<file path="config.mk">
export PLATFORM = ihp-sg13g2
export DESIGN_NAME = hazard_controller
export DESIGN_NICKNAME = d
export VERILOG_FILES = /design/src/rtl/hazard_controller.sv
export SDC_FILE = /design/constraint.sdc
export NUM_CORES = 1
export LEC_CHECK = 0
export BUFFER_PORTS_ARGS = -buffer_cell sg13g2_buf_4
export CAP_MARGIN = 20
export CELL_PAD_IN_SITES_DETAIL_PLACEMENT = 2
export CELL_PAD_IN_SITES_GLOBAL_PLACEMENT = 2
export CORE_ASPECT_RATIO = 1.5
export CORE_MARGIN = 20
export CORE_UTILIZATION = 33
export DETAILED_ROUTE_END_ITERATION = 8
export PLACE_DENSITY_LB_ADDON = 0.1
export SLEW_MARGIN = 20
export SYNTH_ARGS = -nofsm -noshare
export SYNTH_HDL_FRONTEND = slang
export SYNTH_SLANG_ARGS = --single-unit
</file>
<file path="constraint.sdc">
create_clock -name clk -period 1.5 [get_ports clk]
set_input_delay 0.3 -clock clk [delete_from_list [all_inputs] [get_ports clk]]
set_output_delay 0.3 -clock clk [all_outputs]
set_load 0.1 [all_outputs]
</file>
<file path="src/rtl/hazard_controller.sv">
// Pipeline hazard controller: load-use stalls, branch flushes, mult/div occupancy
// scheduling and a saturating stall-cycle counter for the 5-stage CPU.
module hazard_controller #(
    parameter int unsigned MD_LATENCY = 32,
    parameter int unsigned CNT_W      = 6
) (
    input  logic        clk,
    input  logic        rst_n,
    input  logic        IDEX_MemRead,
    input  logic [4:0]  IDEX_Rt,
    input  logic [4:0]  IFID_Rs,
    input  logic [4:0]  IFID_Rt,
    input  logic        IFID_UsesRt,
    input  logic        IFID_UsesMD,
    input  logic        branch_taken,
    input  logic        md_start,
    output logic        PCWrite,
    output logic        IFIDWrite,
    output logic        IDEX_Bubble,
    output logic        IFID_Flush,
    output logic        md_busy,
    output logic        md_done,
    output logic [15:0] stall_cycles
);

    localparam logic [0:0] IDLE    = 1'b0;
    localparam logic [0:0] MD_BUSY = 1'b1;

    logic [0:0]       state_q, state_d;
    logic [CNT_W-1:0] md_cnt_q, md_cnt_d;
    logic [15:0]      stall_cycles_q, stall_cycles_d;

    logic md_go;
    logic ld_haz;
    logic md_haz;
    logic stall;

    // A taken branch kills the issuing instruction, so its md_start is ignored.
    assign md_go = md_start && !branch_taken;

    assign md_busy = (state_q == MD_BUSY);
    assign md_done = md_busy && (md_cnt_q == '0);

    assign ld_haz = IDEX_MemRead && (IDEX_Rt != 5'd0) &&
                    ((IDEX_Rt == IFID_Rs) || (IFID_UsesRt && (IDEX_Rt == IFID_Rt)));
    assign md_haz = md_busy && IFID_UsesMD;
    assign stall  = (ld_haz || md_haz) && !branch_taken;

    assign stall_cycles = stall_cycles_q;

    always_comb begin
        state_d  = state_q;
        md_cnt_d = md_cnt_q;
        case (state_q)
            IDLE: begin
                if (md_go) begin
                    state_d  = MD_BUSY;
                    md_cnt_d = CNT_W'(MD_LATENCY - 1);
                end
            end
            MD_BUSY: begin
                if (md_cnt_q == '0) begin
                    // Back-to-back issue on the final busy cycle keeps the unit occupied.
                    if (md_go) begin
                        md_cnt_d = CNT_W'(MD_LATENCY - 1);
                    end else begin
                        state_d = IDLE;
                    end
                end else begin
                    md_cnt_d = md_cnt_q - 1'b1;
                end
            end
            default: begin
                state_d  = IDLE;
                md_cnt_d = '0;
            end
        endcase
    end

    always_comb begin
        stall_cycles_d = stall_cycles_q;
        if (stall && (stall_cycles_q != 16'hFFFF)) begin
            stall_cycles_d = stall_cycles_q + 16'd1;
        end
    end

    always_comb begin
        PCWrite     = 1'b1;
        IFIDWrite   = 1'b1;
        IDEX_Bubble = 1'b0;
        IFID_Flush  = 1'b0;
        if (!rst_n) begin
            PCWrite     = 1'b0;
            IFIDWrite   = 1'b0;
            IDEX_Bubble = 1'b1;
            IFID_Flush  = 1'b1;
        end else if (branch_taken) begin
            IDEX_Bubble = 1'b1;
            IFID_Flush  = 1'b1;
        end else if (stall) begin
            PCWrite     = 1'b0;
            IFIDWrite   = 1'b0;
            IDEX_Bubble = 1'b1;
        end
    end

    always_ff @(posedge clk or negedge rst_n) begin
        if (!rst_n) begin
            state_q        <= IDLE;
            md_cnt_q       <= '0;
            stall_cycles_q <= '0;
        end else begin
            state_q        <= state_d;
            md_cnt_q       <= md_cnt_d;
            stall_cycles_q <= stall_cycles_d;
        end
    end

endmodule

</file>
Yosys cells after proc, flatten, opt, wreduce, memory -nomap -nowiden
Index checks and enable logic that the tools add are counted.
{"block": "word_totals", "reg_bits": 23}
{"block": "op_classes", "add_sub_neg": 2, "eq_ne": 3, "muxes": 14, "bitwise_logic": 1, "n_reduce_logical": 13}
{"operator": "adder 16 x 1 -> 16 bit (second input constant)", "n": 1}
{"operator": "inequality test 16 bit (second input constant)", "n": 1}
{"operator": "2-to-1 mux 6 bit", "n": 2}
{"operator": "one-hot mux 6 bit (2 select lines)", "n": 1}
{"operator": "equality test 5 bit", "n": 2}
{"operator": "2-to-1 mux 1 bit", "n": 10}
{"operator": "logical AND 1 bit", "n": 8}
{"operator": "zero test 6 bit", "n": 1}
{"operator": "subtractor 6 x 1 -> 6 bit (second input constant)", "n": 1}
{"operator": "nonzero test 5 bit", "n": 1}
{"operator": "logical OR 1 bit", "n": 2}
{"operator": "one-hot mux 1 bit (2 select lines)", "n": 1}
{"operator": "zero test 1 bit", "n": 1}
{"operator": "inverter 1 bit", "n": 1}

Depth between registers and ports, before layout
Gate-level depths: netlist of run 1.
{"block": "depth", "depth_word": 9, "ltp_mapped": 8, "depth_no_buf": 7}

Worst setup path after synthesis of run 1
No wires, ideal clock.
{"block": "synth_timing", "kind": "in2out", "startpoint": "input port IDEX_Rt[3]", "endpoint": "output port PCWrite", "arrival_time_ns": 1.951, "setup_slack_ns": -0.751, "path_stages": 6, "cell_sequence": "or4_2 > o21ai_1 > o21ai_1 > and2_1 > nor2b_1 > buf_1"}
{"block": "synth_between", "elab_chain_len": 9}
{"item": "start, declared", "line_no": "10", "source": "input logic [4:0] IDEX_Rt,"}
{"item": "equality test 5 bit", "line_no": "45", "source": "((IDEX_Rt == IFID_Rs) || (IFID_UsesRt && (IDEX_Rt == IFID_Rt)));"}
{"item": "logical AND 1 bit", "line_no": "45"}
{"item": "logical OR 1 bit", "line_no": "45"}
{"item": "logical AND 1 bit (*)", "line_no": "44", "source": "assign ld_haz = IDEX_MemRead && (IDEX_Rt != 5'd0) &&"}
{"item": "logical OR 1 bit (*)", "line_no": "47", "source": "assign stall = (ld_haz || md_haz) && !branch_taken;"}
{"item": "logical AND 1 bit (*)", "line_no": "47"}
{"item": "2-to-1 mux 1 bit (*) (3 in series)"}
{"item": "end, declared", "line_no": "17", "source": "output logic PCWrite,"}
Mark *: on every way between the ends. The rest lies on a longest branch, timed or not.

Worst setup path in the final report of run 1
{"block": "layout_timing", "startpoint": "input port IDEX_Rt[1]", "endpoint": "output port PCWrite"}
{"block": "layout_between", "elab_chain_len": 9}
{"item": "equality test 5 bit", "line_no": "45"}
{"item": "logical AND 1 bit", "line_no": "45"}
{"item": "logical OR 1 bit", "line_no": "45"}
{"item": "logical AND 1 bit (*)", "line_no": "44"}
{"item": "logical OR 1 bit (*)", "line_no": "47"}
{"item": "logical AND 1 bit (*)", "line_no": "47"}
{"item": "2-to-1 mux 1 bit (*)", "line_no": "100", "source": "end else if (stall) begin"}
{"item": "2-to-1 mux 1 bit (*)", "line_no": "97", "source": "end else if (branch_taken) begin"}
{"item": "2-to-1 mux 1 bit (*)", "line_no": "92", "source": "if (!rst_n) begin"}
Marks and branches as above.

==> run_summary.xml, run 1 <==
<?xml version="1.0" encoding="UTF-8"?>
<metrics>
  <group name="status">
    <metric name="run_status" unit="">finished with violations</metric>
    <metric name="failed_checks" unit="">setup timing</metric>
  </group>
  <group name="sta">
    <metric name="finalCritPeriodShare" unit="%">104</metric>
    <metric name="clock.fmax" unit="MHz">643</metric>
    <metric name="maxSlewHeadroom" unit="%">90.8</metric>
    <metric name="worst_slack" unit="ns">-0.0554</metric>
    <metric name="finalSetupTns" unit="ns">-0.147</metric>
    <metric name="timing_hold_violations_final" unit="">0</metric>
    <metric name="worst-slew-pin-transition" unit="ns">0.231</metric>
    <metric name="drv_fanout" unit="">0</metric>
    <metric name="unrepaired_setup_endpoints_after_global_routing" unit="">yes</metric>
    <metric name="final-setup-viol-count" unit="">6</metric>
    <metric name="fin_worst_hold_slack" unit="ns">0.288</metric>
    <metric name="finalMaxSlewViolations" unit="">0</metric>
    <metric name="timing.clock.skew" unit="ns">0.00659</metric>
    <metric name="finalCriticalPeriod" unit="ns">1.56</metric>
  </group>
  <group name="routing">
    <metric name="vias_per_cell" unit="">5.74</metric>
    <metric name="drc_errors" unit="">0</metric>
    <metric name="ant_nets" unit="">0</metric>
    <metric name="metal4_wirelength" unit="um">13</metric>
    <metric name="totalWireLength" unit="um">5410</metric>
    <metric name="drt-pass1-iter-count" unit="">2</metric>
    <metric name="via_count" unit="">1084</metric>
    <metric name="wl_per_cell" unit="um">28.6</metric>
    <metric name="metal3RoutedLength" unit="um">1880</metric>
    <metric name="routedLengthmetal2" unit="um">3510</metric>
    <metric name="drt_iter0_markers" unit="">37</metric>
  </group>
  <group name="final_layout">
    <metric name="post_route_cells_drive_above_1_share" unit="%">33.3</metric>
    <metric name="num_antenna_cells" unit="">0</metric>
    <metric name="syn2layout_area_growth" unit="%">39.6</metric>
    <metric name="final_net_count" unit="">210</metric>
  </group>
  <group name="clock_network">
    <metric name="clock_latency" unit="ns">0.20</metric>
    <metric name="path_clk_slew" unit="ns">0.04</metric>
    <metric name="clock_sink_count" unit="">23</metric>
    <metric name="max-clock-path-buffers" unit="">2</metric>
    <metric name="clk_root_buffer_cell" unit="">buf_4</metric>
    <metric name="cts_tree" unit="">done</metric>
    <metric name="numCtsBuffers" unit="">5</metric>
    <metric name="htreeDepth" unit="">2</metric>
  </group>
  <group name="global_route">
    <metric name="pin_count_of_the_biggest_net_entering_global_routing" unit="">9</metric>
    <metric name="grt_first_pass_wirelength" unit="um">8040</metric>
    <metric name="global_route_overflow" unit="">0</metric>
    <metric name="grt_antenna_before_repair" unit="">0</metric>
    <metric name="grtUsageTotal" unit="%">5.09</metric>
    <metric name="vias_in_the_first_global_route" unit="">1178</metric>
  </group>
  <group name="setup_path">
    <metric name="worstSetupEndpointType" unit="">output port</metric>
    <metric name="r2r_cells" unit="">8</metric>
    <metric name="worst_ep_required_time" unit="ns">1.20</metric>
    <metric name="cp_data_arrival_time" unit="ns">1.26</metric>
    <metric name="setup.worst_path.start_class" unit="">input pin</metric>
    <metric name="crit_path_max_fanout" unit="">3</metric>
    <metric name="critPathKind" unit="">input pin to output port</metric>
  </group>
  <group name="yosys">
    <metric name="synth.area.mux_share" unit="%">1.62</metric>
    <metric name="post_synth_xor_area_fraction" unit="%">14.2</metric>
    <metric name="synth_compound_gate_area_share" unit="%">7.12</metric>
    <metric name="main_combinational_cell_family_by_area_after_synthesis" unit="">simple AND/OR/NAND/NOR gates</metric>
    <metric name="post_synth_instance_area" unit="um2">2240</metric>
    <metric name="postSynthCellCount" unit="">126</metric>
    <metric name="ys_seq_elements" unit="">23</metric>
    <metric name="synth-simple-area-share" unit="%">24.4</metric>
    <metric name="synth_sequential_area_ratio" unit="%">50.2</metric>
    <metric name="synth.distinct_cells" unit="">28</metric>
    <metric name="synth_fp_nets" unit="">148</metric>
    <metric name="syn_area_per_cell" unit="um2">17.8</metric>
    <metric name="yosys_warnings" unit="">1</metric>
  </group>
  <group name="hold_path">
    <metric name="hp-class" unit="">flop to flop</metric>
    <metric name="min_delay_path_depth" unit="">1</metric>
  </group>
  <group name="power_and_ir_drop">
    <metric name="p_per_area" unit="nW/um2">749</metric>
    <metric name="worst_ir_drop_vdd" unit="mV">6.00</metric>
    <metric name="switching_share" unit="%">35.8</metric>
    <metric name="post-layout-total-power" unit="mW">2.35</metric>
    <metric name="switchingPower" unit="uW">840</metric>
    <metric name="p_int" unit="mW">1.51</metric>
    <metric name="pwr-share-seq" unit="%">50.0</metric>
    <metric name="p_leak" unit="nW">230</metric>
    <metric name="p_comb_share" unit="%">38.0</metric>
    <metric name="clock_power_share" unit="%">12.0</metric>
  </group>
  <group name="die">
    <metric name="starting_density" unit="%">34.2</metric>
    <metric name="dieArea" unit="um2">15100</metric>
    <metric name="die_x" unit="um">107</metric>
    <metric name="nWellTaps" unit="">0</metric>
    <metric name="io_pins" unit="">44</metric>
    <metric name="fp.dieH" unit="um">141</metric>
    <metric name="placement_rows" unit="">26</metric>
    <metric name="fp.coreArea" unit="um2">6560</metric>
  </group>
  <group name="placed_design">
    <metric name="routabilityCongestion" unit="">0.519</metric>
    <metric name="place_hpwl" unit="um">4320</metric>
    <metric name="numPortBuffers" unit="">43</metric>
  </group>
  <group name="job">
    <metric name="maxCapViolCount" unit="">0</metric>
  </group>
</metrics>
[worst max-delay path, stage by stage]
cell and delay (ns):
buf_16 0.06, xor2_1 0.12, nor4_2 0.17, a22oi_1 0.09, o21ai_1 0.18, and2_2 0.17
nor2b_2 0.06, buf_8 0.11
[worst paths after layout]
kind,end,slack (ns),startpoint
hold / removal,stall_cycles[5],0.29,stall_cycles[5]
hold reg to reg,stall_cycles[5],0.29,stall_cycles[5]
setup / recovery,PCWrite,-0.06,IDEX_Rt[1]
setup reg to reg,stall_cycles[3],0.21,stall_cycles[4]
min in group asynchronous,md_busy,0.30,rst_n
max in group asynchronous,stall_cycles[2],0.65,rst_n
[cell type report]
cell class | count | area, um2
Inverter | 3 | 16.3
Clock inverter | 1 | 5.44
Sequential cell | 23 | 1140
Fill cell | 427 | 3430
Timing Repair Buffer | 58 | 813
Clock buffer | 7 | 87.1
Multi-Input combinational cell | 97 | 1070
[cell families after synthesis]
family,Yosys count
compound gates,16
flops,23
simple gates,57
xor+xnor,22
buf+inv,6
mux,2
[through the flow]
stage | util [%] | instance area [um2] | setup WS, ns | std cells
5_1_grt | 47.8 | 3130 | -0.114 | 189
4_1_cts | 46.2 | 3030 | -0.0169 | 186
6_report | 47.8 | 3130 | -0.0554 | 189
3_5_place_dp | 44.7 | 2930 | -0.0542 | 177
2_1_floorplan | - | 2280 | -0.194 | 126
3_3_place_gp | 44.7 | 2930 | -0.00738 | 177
[per-layer routing]
layer,vias to the layer above,track usage (%),share of wire [%]
Metal1,579,-,-
Metal2,501,15.0,65
Metal3,4,6.36,35
Metal4,0,0,0.24
Metal5,-,0,0
[synthesized netlist by cell type]
library cell  count  share of area, %
nor3_2            1              0.73
nor2b_1           2              0.81
buf_1             2              0.65
and2_1            7               2.8
a22oi_1           2              0.97
o21ai_1           9               3.6
nor4_2            1              0.97
buf_8             1               1.1
and3_1            3               1.7
inv_1             3              0.73
nand2b_1          2              0.81
dfrbpq_1         23                50
or3_1             1              0.57
or4_2             1              0.73
or2_2             1              0.49
a21oi_1           2              0.81
nand3_1           7               2.8
nor2_1            8               2.6
nand2_1          12               3.9
a21o_1            3               1.7
mux2_1            2               1.6
nor4_1            1              0.49
and3_2            1              0.57
nand4_1           6               2.9
nor3_1            2              0.81
xnor2_1          13               8.4
xor2_1            9               5.8
and4_1            1              0.65
[flip-flops by register name, indices dropped and copies added (netlist names)]
signal and count:
stall_cycles 16, md_cnt_q 6, md_busy 1
[placed cells by master, fill, tap and decap left out]
| master | n |
|---|---|
| a22oi_1 | 2 |
| a21o_1 | 3 |
| xnor2_1 | 13 |
| or3_1 | 1 |
| nand2b_1 | 2 |
| a21oi_1 | 2 |
| nor2b_2 | 1 |
| buf_2 | 2 |
| nor2b_1 | 1 |
| and3_1 | 3 |
| dfrbpq_2 | 5 |
| and2_2 | 1 |
| and3_2 | 1 |
| xor2_1 | 9 |
| nor3_1 | 1 |
| nor4_1 | 1 |
| o21ai_1 | 9 |
| and2_1 | 6 |
| buf_16 | 1 |
| nor4_2 | 1 |
| nor3_2 | 2 |
| mux2_1 | 2 |
| or2_2 | 1 |
| buf_4 | 42 |
| or4_2 | 1 |
| inv_1 | 4 |
| buf_8 | 5 |
| nand3_1 | 7 |
| and4_1 | 1 |
| nor2_1 | 8 |
| nand4_1 | 6 |
| nand2_1 | 12 |
| buf_1 | 15 |
| dfrbpq_1 | 18 |
[what timing repair did]
| action | CTS | global route |
|---|---|---|
| resized for setup | 0 | 8 |
| setup endpoints to repair | 3 | 4 |
| setup buffers | 1 | 3 |
| gates cloned | 0 | 0 |
| pin swaps | 1 | 5 |
| hold buffers | 0 | 0 |
[power groups by stage]
stage | combinational [mW] | clock [mW] | sequential (mW)
after floorplan | 0.313 | 0 | 1.47
after global placement | 0.850 | 0 | 1.18
after detailed placement | 0.867 | 0 | 1.19
after CTS | 0.871 | 0.292 | 1.18
after global routing | 0.951 | 0.313 | 1.19
final | 0.891 | 0.280 | 1.17
Note: power is estimated with default switching activity, not from simulation.
==> run 2, diff against run 1 <==
Settings changed: RECOVER_POWER set to 100, SKIP_LAST_GASP set to 1.
==> run 2 against run 1 <==
Compared with the run above: the flow still finishes with violations (setup timing); highest routed layer unchanged; largest cell class unchanged; core utilization hardly changed; fmax stayed put; setup slack stayed put.
==> run_summary.xml, run 2 (same netlist as run 1, synthesis figures left out) <==
<?xml version="1.0" encoding="UTF-8"?>
<metrics>
  <group name="status">
    <metric name="run_status" unit="">finished with violations</metric>
    <metric name="failed_checks" unit="">setup timing</metric>
  </group>
  <group name="placed_design">
    <metric name="routabilityCongestion" unit="">0.519</metric>
    <metric name="preCtsSetupSlack" unit="ns">-0.0542</metric>
    <metric name="numPortBuffers" unit="">43</metric>
    <metric name="place_hpwl" unit="um">4320</metric>
  </group>
  <group name="sta">
    <metric name="drv_fanout" unit="">0</metric>
    <metric name="finalSetupTns" unit="ns">-0.158</metric>
    <metric name="timing.clock.skew" unit="ns">0.00659</metric>
    <metric name="worst-slew-pin-transition" unit="ns">0.231</metric>
    <metric name="maxSlewHeadroom" unit="%">90.8</metric>
    <metric name="clock.fmax" unit="MHz">643</metric>
    <metric name="timing_hold_violations_final" unit="">0</metric>
    <metric name="worst_slack" unit="ns">-0.0554</metric>
    <metric name="final-setup-viol-count" unit="">7</metric>
    <metric name="finalCritPeriodShare" unit="%">104</metric>
    <metric name="finalMaxSlewViolations" unit="">0</metric>
    <metric name="unrepaired_setup_endpoints_after_global_routing" unit="">yes</metric>
    <metric name="finalCriticalPeriod" unit="ns">1.56</metric>
  </group>
  <group name="hold_path">
    <metric name="hp-class" unit="">flop to flop</metric>
    <metric name="min_delay_path_depth" unit="">1</metric>
    <metric name="timing.hold.worst.start" unit="">stall_cycles[5]</metric>
    <metric name="worst_hold_path.endpoint" unit="">stall_cycles[5]</metric>
  </group>
  <group name="setup_path">
    <metric name="r2r-start" unit="">stall_cycles[4]</metric>
    <metric name="crit_path_max_fanout" unit="">3</metric>
    <metric name="r2r_slack" unit="ns">0.22</metric>
    <metric name="critical_path.top_delay_family" unit="">simple AND/OR/NAND/NOR gates</metric>
    <metric name="worstReg2RegEnd" unit="">stall_cycles[3]</metric>
    <metric name="worst_ep_required_time" unit="ns">1.20</metric>
    <metric name="cp_data_arrival_time" unit="ns">1.26</metric>
    <metric name="critPathKind" unit="">input pin to output port</metric>
    <metric name="timing.critical_path.cells" unit="">buf_16 &gt; xor2_1 &gt; nor4_2 &gt; a22oi_1 &gt; o21ai_1 &gt; and2_2 &gt; nor2b_2 &gt; buf_8</metric>
    <metric name="setup.worst_path.start_class" unit="">input pin</metric>
    <metric name="timing.critical_path.slowest_stage_cell" unit="">o21ai_1</metric>
    <metric name="r2r_cells" unit="">8</metric>
    <metric name="worstSetupEndpointType" unit="">output port</metric>
    <metric name="critPathMaxStageDelay" unit="ns">0.18</metric>
    <metric name="worst-path-buf-inv" unit="">2</metric>
  </group>
  <group name="clock_network">
    <metric name="cts_hold_buffers" unit="">0</metric>
    <metric name="clock_latency" unit="ns">0.20</metric>
    <metric name="clk_root_buffer_cell" unit="">buf_4</metric>
    <metric name="cts_tree" unit="">done</metric>
    <metric name="path_clk_slew" unit="ns">0.04</metric>
    <metric name="numCtsBuffers" unit="">5</metric>
    <metric name="clock_sink_count" unit="">23</metric>
    <metric name="max-clock-path-buffers" unit="">2</metric>
    <metric name="htreeDepth" unit="">2</metric>
  </group>
  <group name="routing">
    <metric name="routedLengthmetal2" unit="um">3510</metric>
    <metric name="metal4_wirelength" unit="um">13</metric>
    <metric name="metal3RoutedLength" unit="um">1880</metric>
    <metric name="drt-pass1-iter-count" unit="">2</metric>
    <metric name="ant_nets" unit="">0</metric>
    <metric name="via_count" unit="">1087</metric>
    <metric name="vias_per_cell" unit="">5.75</metric>
    <metric name="route.top_layer_used" unit="">Metal4</metric>
    <metric name="drc_errors" unit="">0</metric>
    <metric name="drt_iter0_markers" unit="">38</metric>
    <metric name="wl_per_cell" unit="um">28.6</metric>
    <metric name="totalWireLength" unit="um">5400</metric>
  </group>
  <group name="final_layout">
    <metric name="num_antenna_cells" unit="">0</metric>
    <metric name="layout_commonest_cell" unit="">buf_4</metric>
    <metric name="final_net_count" unit="">210</metric>
    <metric name="syn2layout_area_growth" unit="%">39.6</metric>
    <metric name="flip_flop_count_of_the_largest_register_after_layout" unit="">16</metric>
    <metric name="filler_cell_count" unit="">427</metric>
    <metric name="mostFrequentLayoutCells" unit="">buf_4, dfrbpq_1, buf_1, xnor2_1, nand2_1</metric>
    <metric name="post_route_cells_drive_above_1_share" unit="%">32.8</metric>
  </group>
  <group name="die">
    <metric name="placement_rows" unit="">26</metric>
    <metric name="starting_density" unit="%">34.2</metric>
    <metric name="dieArea" unit="um2">15100</metric>
    <metric name="nWellTaps" unit="">0</metric>
    <metric name="io_pins" unit="">44</metric>
    <metric name="fp.dieH" unit="um">141</metric>
    <metric name="die_x" unit="um">107</metric>
    <metric name="fp.coreArea" unit="um2">6560</metric>
  </group>
  <group name="global_route">
    <metric name="vias_in_the_first_global_route" unit="">1178</metric>
    <metric name="pin_count_of_the_biggest_net_entering_global_routing" unit="">9</metric>
    <metric name="grt_antenna_before_repair" unit="">0</metric>
    <metric name="global_route_overflow" unit="">0</metric>
    <metric name="grt_first_pass_wirelength" unit="um">8040</metric>
    <metric name="grtUsageTotal" unit="%">5.09</metric>
  </group>
  <group name="power_and_ir_drop">
    <metric name="worst_ir_drop_vdd" unit="mV">6.00</metric>
    <metric name="p_leak" unit="nW">230</metric>
    <metric name="post-layout-total-power" unit="mW">2.34</metric>
    <metric name="p_per_area" unit="nW/um2">749</metric>
  </group>
  <group name="job">
    <metric name="maxCapViolCount" unit="">0</metric>
  </group>
</metrics>
## run 2: layout make-up
type | instances | area, um2 | share of cell area, %
Sequential cell | 23 | 1140 | 36.3
Multi-Input combinational cell | 97 | 1070 | 34.3
Timing Repair Buffer | 58 | 811 | 25.9
Clock buffer | 7 | 87.1 | 2.78
Inverter | 3 | 16.3 | 0.522
Clock inverter | 1 | 5.44 | 0.174
## run 2: timing repair
item,4_1_cts,5_1_grt
pin swaps,1,4
endpoints found under the setup margin,3,4
resized for setup,0,7
setup buffers,1,3
cloned,0,0
## run 2: worst max path at each step
stage                     from  slack, ns               end  cells past startpoint
finish              IDEX_Rt[1]      -0.06           PCWrite                      8
global route        IDEX_Rt[1]      -0.11           PCWrite                      8
CTS                 IDEX_Rt[3]      -0.02           PCWrite                      7
detailed placement  IDEX_Rt[1]      -0.05   stall_cycles[3]                      9
global placement    IDEX_Rt[1]     -0.007  stall_cycles[14]                      9
floorplan           IDEX_Rt[3]      -0.19           PCWrite                      6
## run 2: power by group
part           switching, mW  total (mW)  internal (mW)
clock network          0.140       0.280          0.140
registers              0.112        1.17           1.06
logic                  0.588       0.891          0.303
total                  0.840        2.34           1.50
## run 2: per-stage QoR
step / utilization, % / cells / area, um2 / hold slack [ns]
after CTS: 46.2 / 186 / 3030 / 0.293
after global routing: 47.7 / 189 / 3130 / 0.288
after detailed placement: 44.7 / 177 / 2930 / 0.281
after global placement: 44.7 / 177 / 2930 / 0.277
final: 47.7 / 189 / 3130 / 0.288
after floorplan: - / 126 / 2280 / 0.275
## run 2: metal layers
layer	vias to the layer above	global-route usage (%)
Metal1	579	-
Metal2	504	15.0
Metal3	4	6.36
Metal4	0	0
Metal5	-	0
==> run 3, diff against run 2 <==
Settings changed: CORE_MARGIN 20 to not set, CORE_UTILIZATION 33 to 30, PLACE_DENSITY_LB_ADDON 0.1 to 0.12.
Clock period 1.5 ns to 1.38 ns, I/O delays scaled along.
==> run 3 against run 2 <==
Compared with the run above: the flow still finishes with violations (setup timing); clock-buffer cell count stayed put; first-iteration DRC count is 37% higher; sequential cell count stayed put; via count is 2.8% lower; core utilization is 4.5 points lower; register-to-register slack worse by 0.15 ns; global-route usage is 0.077 points higher; critical endpoint unchanged; largest power group unchanged.
==> run_summary.xml, run 3 (same netlist as run 1, synthesis figures left out) <==
<?xml version="1.0" encoding="UTF-8"?>
<metrics>
  <group name="setup_path">
    <metric name="cp_data_arrival_time" unit="ns">1.12</metric>
    <metric name="critPathMaxStageDelay" unit="ns">0.25</metric>
    <metric name="worstSetupStartpoint" unit="">IDEX_Rt[1]</metric>
    <metric name="worstReg2RegEnd" unit="">stall_cycles[12]</metric>
    <metric name="critical_path.top_delay_family" unit="">simple AND/OR/NAND/NOR gates</metric>
    <metric name="worstSetupEndpointType" unit="">output port</metric>
    <metric name="critPathKind" unit="">input pin to output port</metric>
    <metric name="worst-path-buf-inv" unit="">2</metric>
    <metric name="setup.worst_path.start_class" unit="">input pin</metric>
    <metric name="worst_ep_required_time" unit="ns">1.10</metric>
    <metric name="timing.critical_path.cells" unit="">buf_16 &gt; or4_2 &gt; o21ai_1 &gt; o21ai_1 &gt; and2_2 &gt; nor2b_2 &gt; buf_8</metric>
    <metric name="r2r_cells" unit="">9</metric>
    <metric name="crit_path_max_fanout" unit="">3</metric>
    <metric name="r2r_slack" unit="ns">0.07</metric>
    <metric name="crit_path_frequent_cell" unit="">o21ai_1</metric>
    <metric name="r2r-start" unit="">stall_cycles[4]</metric>
    <metric name="timing.critical_path.slowest_stage_cell" unit="">or4_2</metric>
  </group>
  <group name="final_layout">
    <metric name="layout_commonest_cell" unit="">buf_1</metric>
    <metric name="finish.utilization" unit="%">43.2</metric>
    <metric name="mostFrequentLayoutCells" unit="">buf_1, buf_4, dfrbpq_1, xnor2_1</metric>
    <metric name="filler_cell_count" unit="">486</metric>
    <metric name="num_antenna_cells" unit="">0</metric>
    <metric name="syn2layout_area_growth" unit="%">37.8</metric>
    <metric name="final_net_count" unit="">208</metric>
    <metric name="post_route_cells_drive_above_1_share" unit="%">31.6</metric>
    <metric name="layout.cells.non_filler" unit="">187</metric>
    <metric name="flip_flop_count_of_the_largest_register_after_layout" unit="">16</metric>
  </group>
  <group name="hold_path">
    <metric name="min_delay_path_depth" unit="">1</metric>
    <metric name="hp-class" unit="">flop to flop</metric>
    <metric name="timing.hold.worst.start" unit="">stall_cycles[5]</metric>
    <metric name="worst_hold_path.endpoint" unit="">stall_cycles[5]</metric>
  </group>
  <group name="die">
    <metric name="fp.dieH" unit="um">141</metric>
    <metric name="starting_density" unit="%">31.4</metric>
    <metric name="placement_rows" unit="">27</metric>
    <metric name="die_x" unit="um">106</metric>
    <metric name="dieArea" unit="um2">14900</metric>
    <metric name="nWellTaps" unit="">0</metric>
    <metric name="fp.coreArea" unit="um2">7150</metric>
    <metric name="io_pins" unit="">44</metric>
  </group>
  <group name="placed_design">
    <metric name="place_hpwl" unit="um">4100</metric>
    <metric name="dpl.cell_count" unit="">175</metric>
    <metric name="numPortBuffers" unit="">43</metric>
    <metric name="routabilityCongestion" unit="">0.492</metric>
  </group>
  <group name="routing">
    <metric name="route.top_layer_used" unit="">Metal4</metric>
    <metric name="totalWireLength" unit="um">5100</metric>
    <metric name="vias_per_cell" unit="">5.65</metric>
    <metric name="metal3RoutedLength" unit="um">1860</metric>
    <metric name="wl_per_cell" unit="um">27.3</metric>
    <metric name="drt-pass1-iter-count" unit="">4</metric>
    <metric name="drc_errors" unit="">0</metric>
    <metric name="ant_nets" unit="">0</metric>
    <metric name="via_count" unit="">1057</metric>
    <metric name="routedLengthmetal2" unit="um">3240</metric>
    <metric name="metal4_wirelength" unit="um">2</metric>
    <metric name="drt_iter0_markers" unit="">52</metric>
  </group>
  <group name="clock_network">
    <metric name="htreeDepth" unit="">2</metric>
    <metric name="clock_sink_count" unit="">23</metric>
    <metric name="max-clock-path-buffers" unit="">2</metric>
    <metric name="cts_hold_buffers" unit="">0</metric>
    <metric name="clk_root_buffer_cell" unit="">buf_4</metric>
    <metric name="path_clk_slew" unit="ns">0.04</metric>
    <metric name="clock_latency" unit="ns">0.20</metric>
    <metric name="cts_tree" unit="">done</metric>
    <metric name="numCtsBuffers" unit="">5</metric>
  </group>
  <group name="global_route">
    <metric name="global_route_overflow" unit="">0</metric>
    <metric name="vias_in_the_first_global_route" unit="">1215</metric>
    <metric name="pin_count_of_the_biggest_net_entering_global_routing" unit="">9</metric>
    <metric name="grt_first_pass_wirelength" unit="um">8240</metric>
    <metric name="grt_antenna_before_repair" unit="">0</metric>
    <metric name="grtUsageTotal" unit="%">5.16</metric>
  </group>
  <group name="power_and_ir_drop">
    <metric name="p_per_area" unit="nW/um2">814</metric>
    <metric name="worst_ir_drop_vdd" unit="mV">5.71</metric>
    <metric name="p_leak" unit="nW">266</metric>
    <metric name="post-layout-total-power" unit="mW">2.52</metric>
  </group>
  <group name="sta">
    <metric name="finalCritPeriodShare" unit="%">101</metric>
    <metric name="timing.clock.skew" unit="ns">0.00858</metric>
    <metric name="worst-slew-pin-transition" unit="ns">0.427</metric>
    <metric name="finalMaxSlewViolations" unit="">0</metric>
    <metric name="finalCriticalPeriod" unit="ns">1.39</metric>
    <metric name="clock.fmax" unit="MHz">717</metric>
    <metric name="timing_hold_violations_final" unit="">0</metric>
    <metric name="final-setup-viol-count" unit="">5</metric>
    <metric name="drv_fanout" unit="">0</metric>
    <metric name="unrepaired_setup_endpoints_after_global_routing" unit="">yes</metric>
    <metric name="worst_slack" unit="ns">-0.0138</metric>
    <metric name="maxSlewHeadroom" unit="%">83.0</metric>
  </group>
  <group name="status">
    <metric name="run_status" unit="">finished with violations</metric>
    <metric name="failed_checks" unit="">setup timing</metric>
  </group>
  <group name="job">
    <metric name="maxCapViolCount" unit="">0</metric>
  </group>
</metrics>
[run 3: cell types whose count changed in the layout (fill, tap and decap cells not counted), sizes merged]
cell and delta:
buf -2
[run 3: layout make-up]
| type | instances | area, um2 | share of cell area [%] |
|---|---|---|---|
| clock buffer | 7 | 87.1 | 2.82 |
| clock inverter | 1 | 5.44 | 0.176 |
| inverter | 3 | 16.3 | 0.528 |
| multi-input combinational | 97 | 1090 | 35.3 |
| sequential | 23 | 1140 | 37.0 |
| timing repair buffer | 56 | 746 | 24.1 |
[run 3: repair_timing]
| item | CTS | global route |
|---|---|---|
| setup buffers | 3 | 1 |
| endpoints found under the setup margin | 4 | 19 |
| gates resized for setup | 8 | 11 |
| pin swaps | 6 | 1 |
[run 3: how the worst max path moves through the flow]
stage                                  end  cells past startpoint  slack (ns)
after global placement    stall_cycles[11]                      9       -0.11
after global routing       stall_cycles[7]                     11       -0.12
after floorplan                    PCWrite                      6       -0.27
after CTS                          PCWrite                      7       -0.03
final                              PCWrite                      7       -0.01
after detailed placement  stall_cycles[11]                      9       -0.17
[run 3: stage by stage]
stage                     hold slack [ns]  setup WS (ns)  TNS [ns]  area (um2)
after floorplan                     0.275         -0.266    -0.452        2290
after CTS                           0.279        -0.0308    -0.127        3150
final                               0.293        -0.0138   -0.0475        3090
after global routing                0.304         -0.116    -0.922        3090
after global placement              0.277         -0.113    -0.925        2940
after detailed placement            0.285         -0.169     -1.70        2940
[run 3: power by group]
group          switching (mW)  internal [mW]
Sequential              0.127           1.16
Combinational           0.627          0.294
Clock                   0.156          0.152
[run 3: metal layers]
layer | up-vias | GRT usage [%]
Metal3 | 2 | 6.76
Metal4 | 0 | 0
Metal5 | - | 0
Metal1 | 573 | -
Metal2 | 482 | 14.8
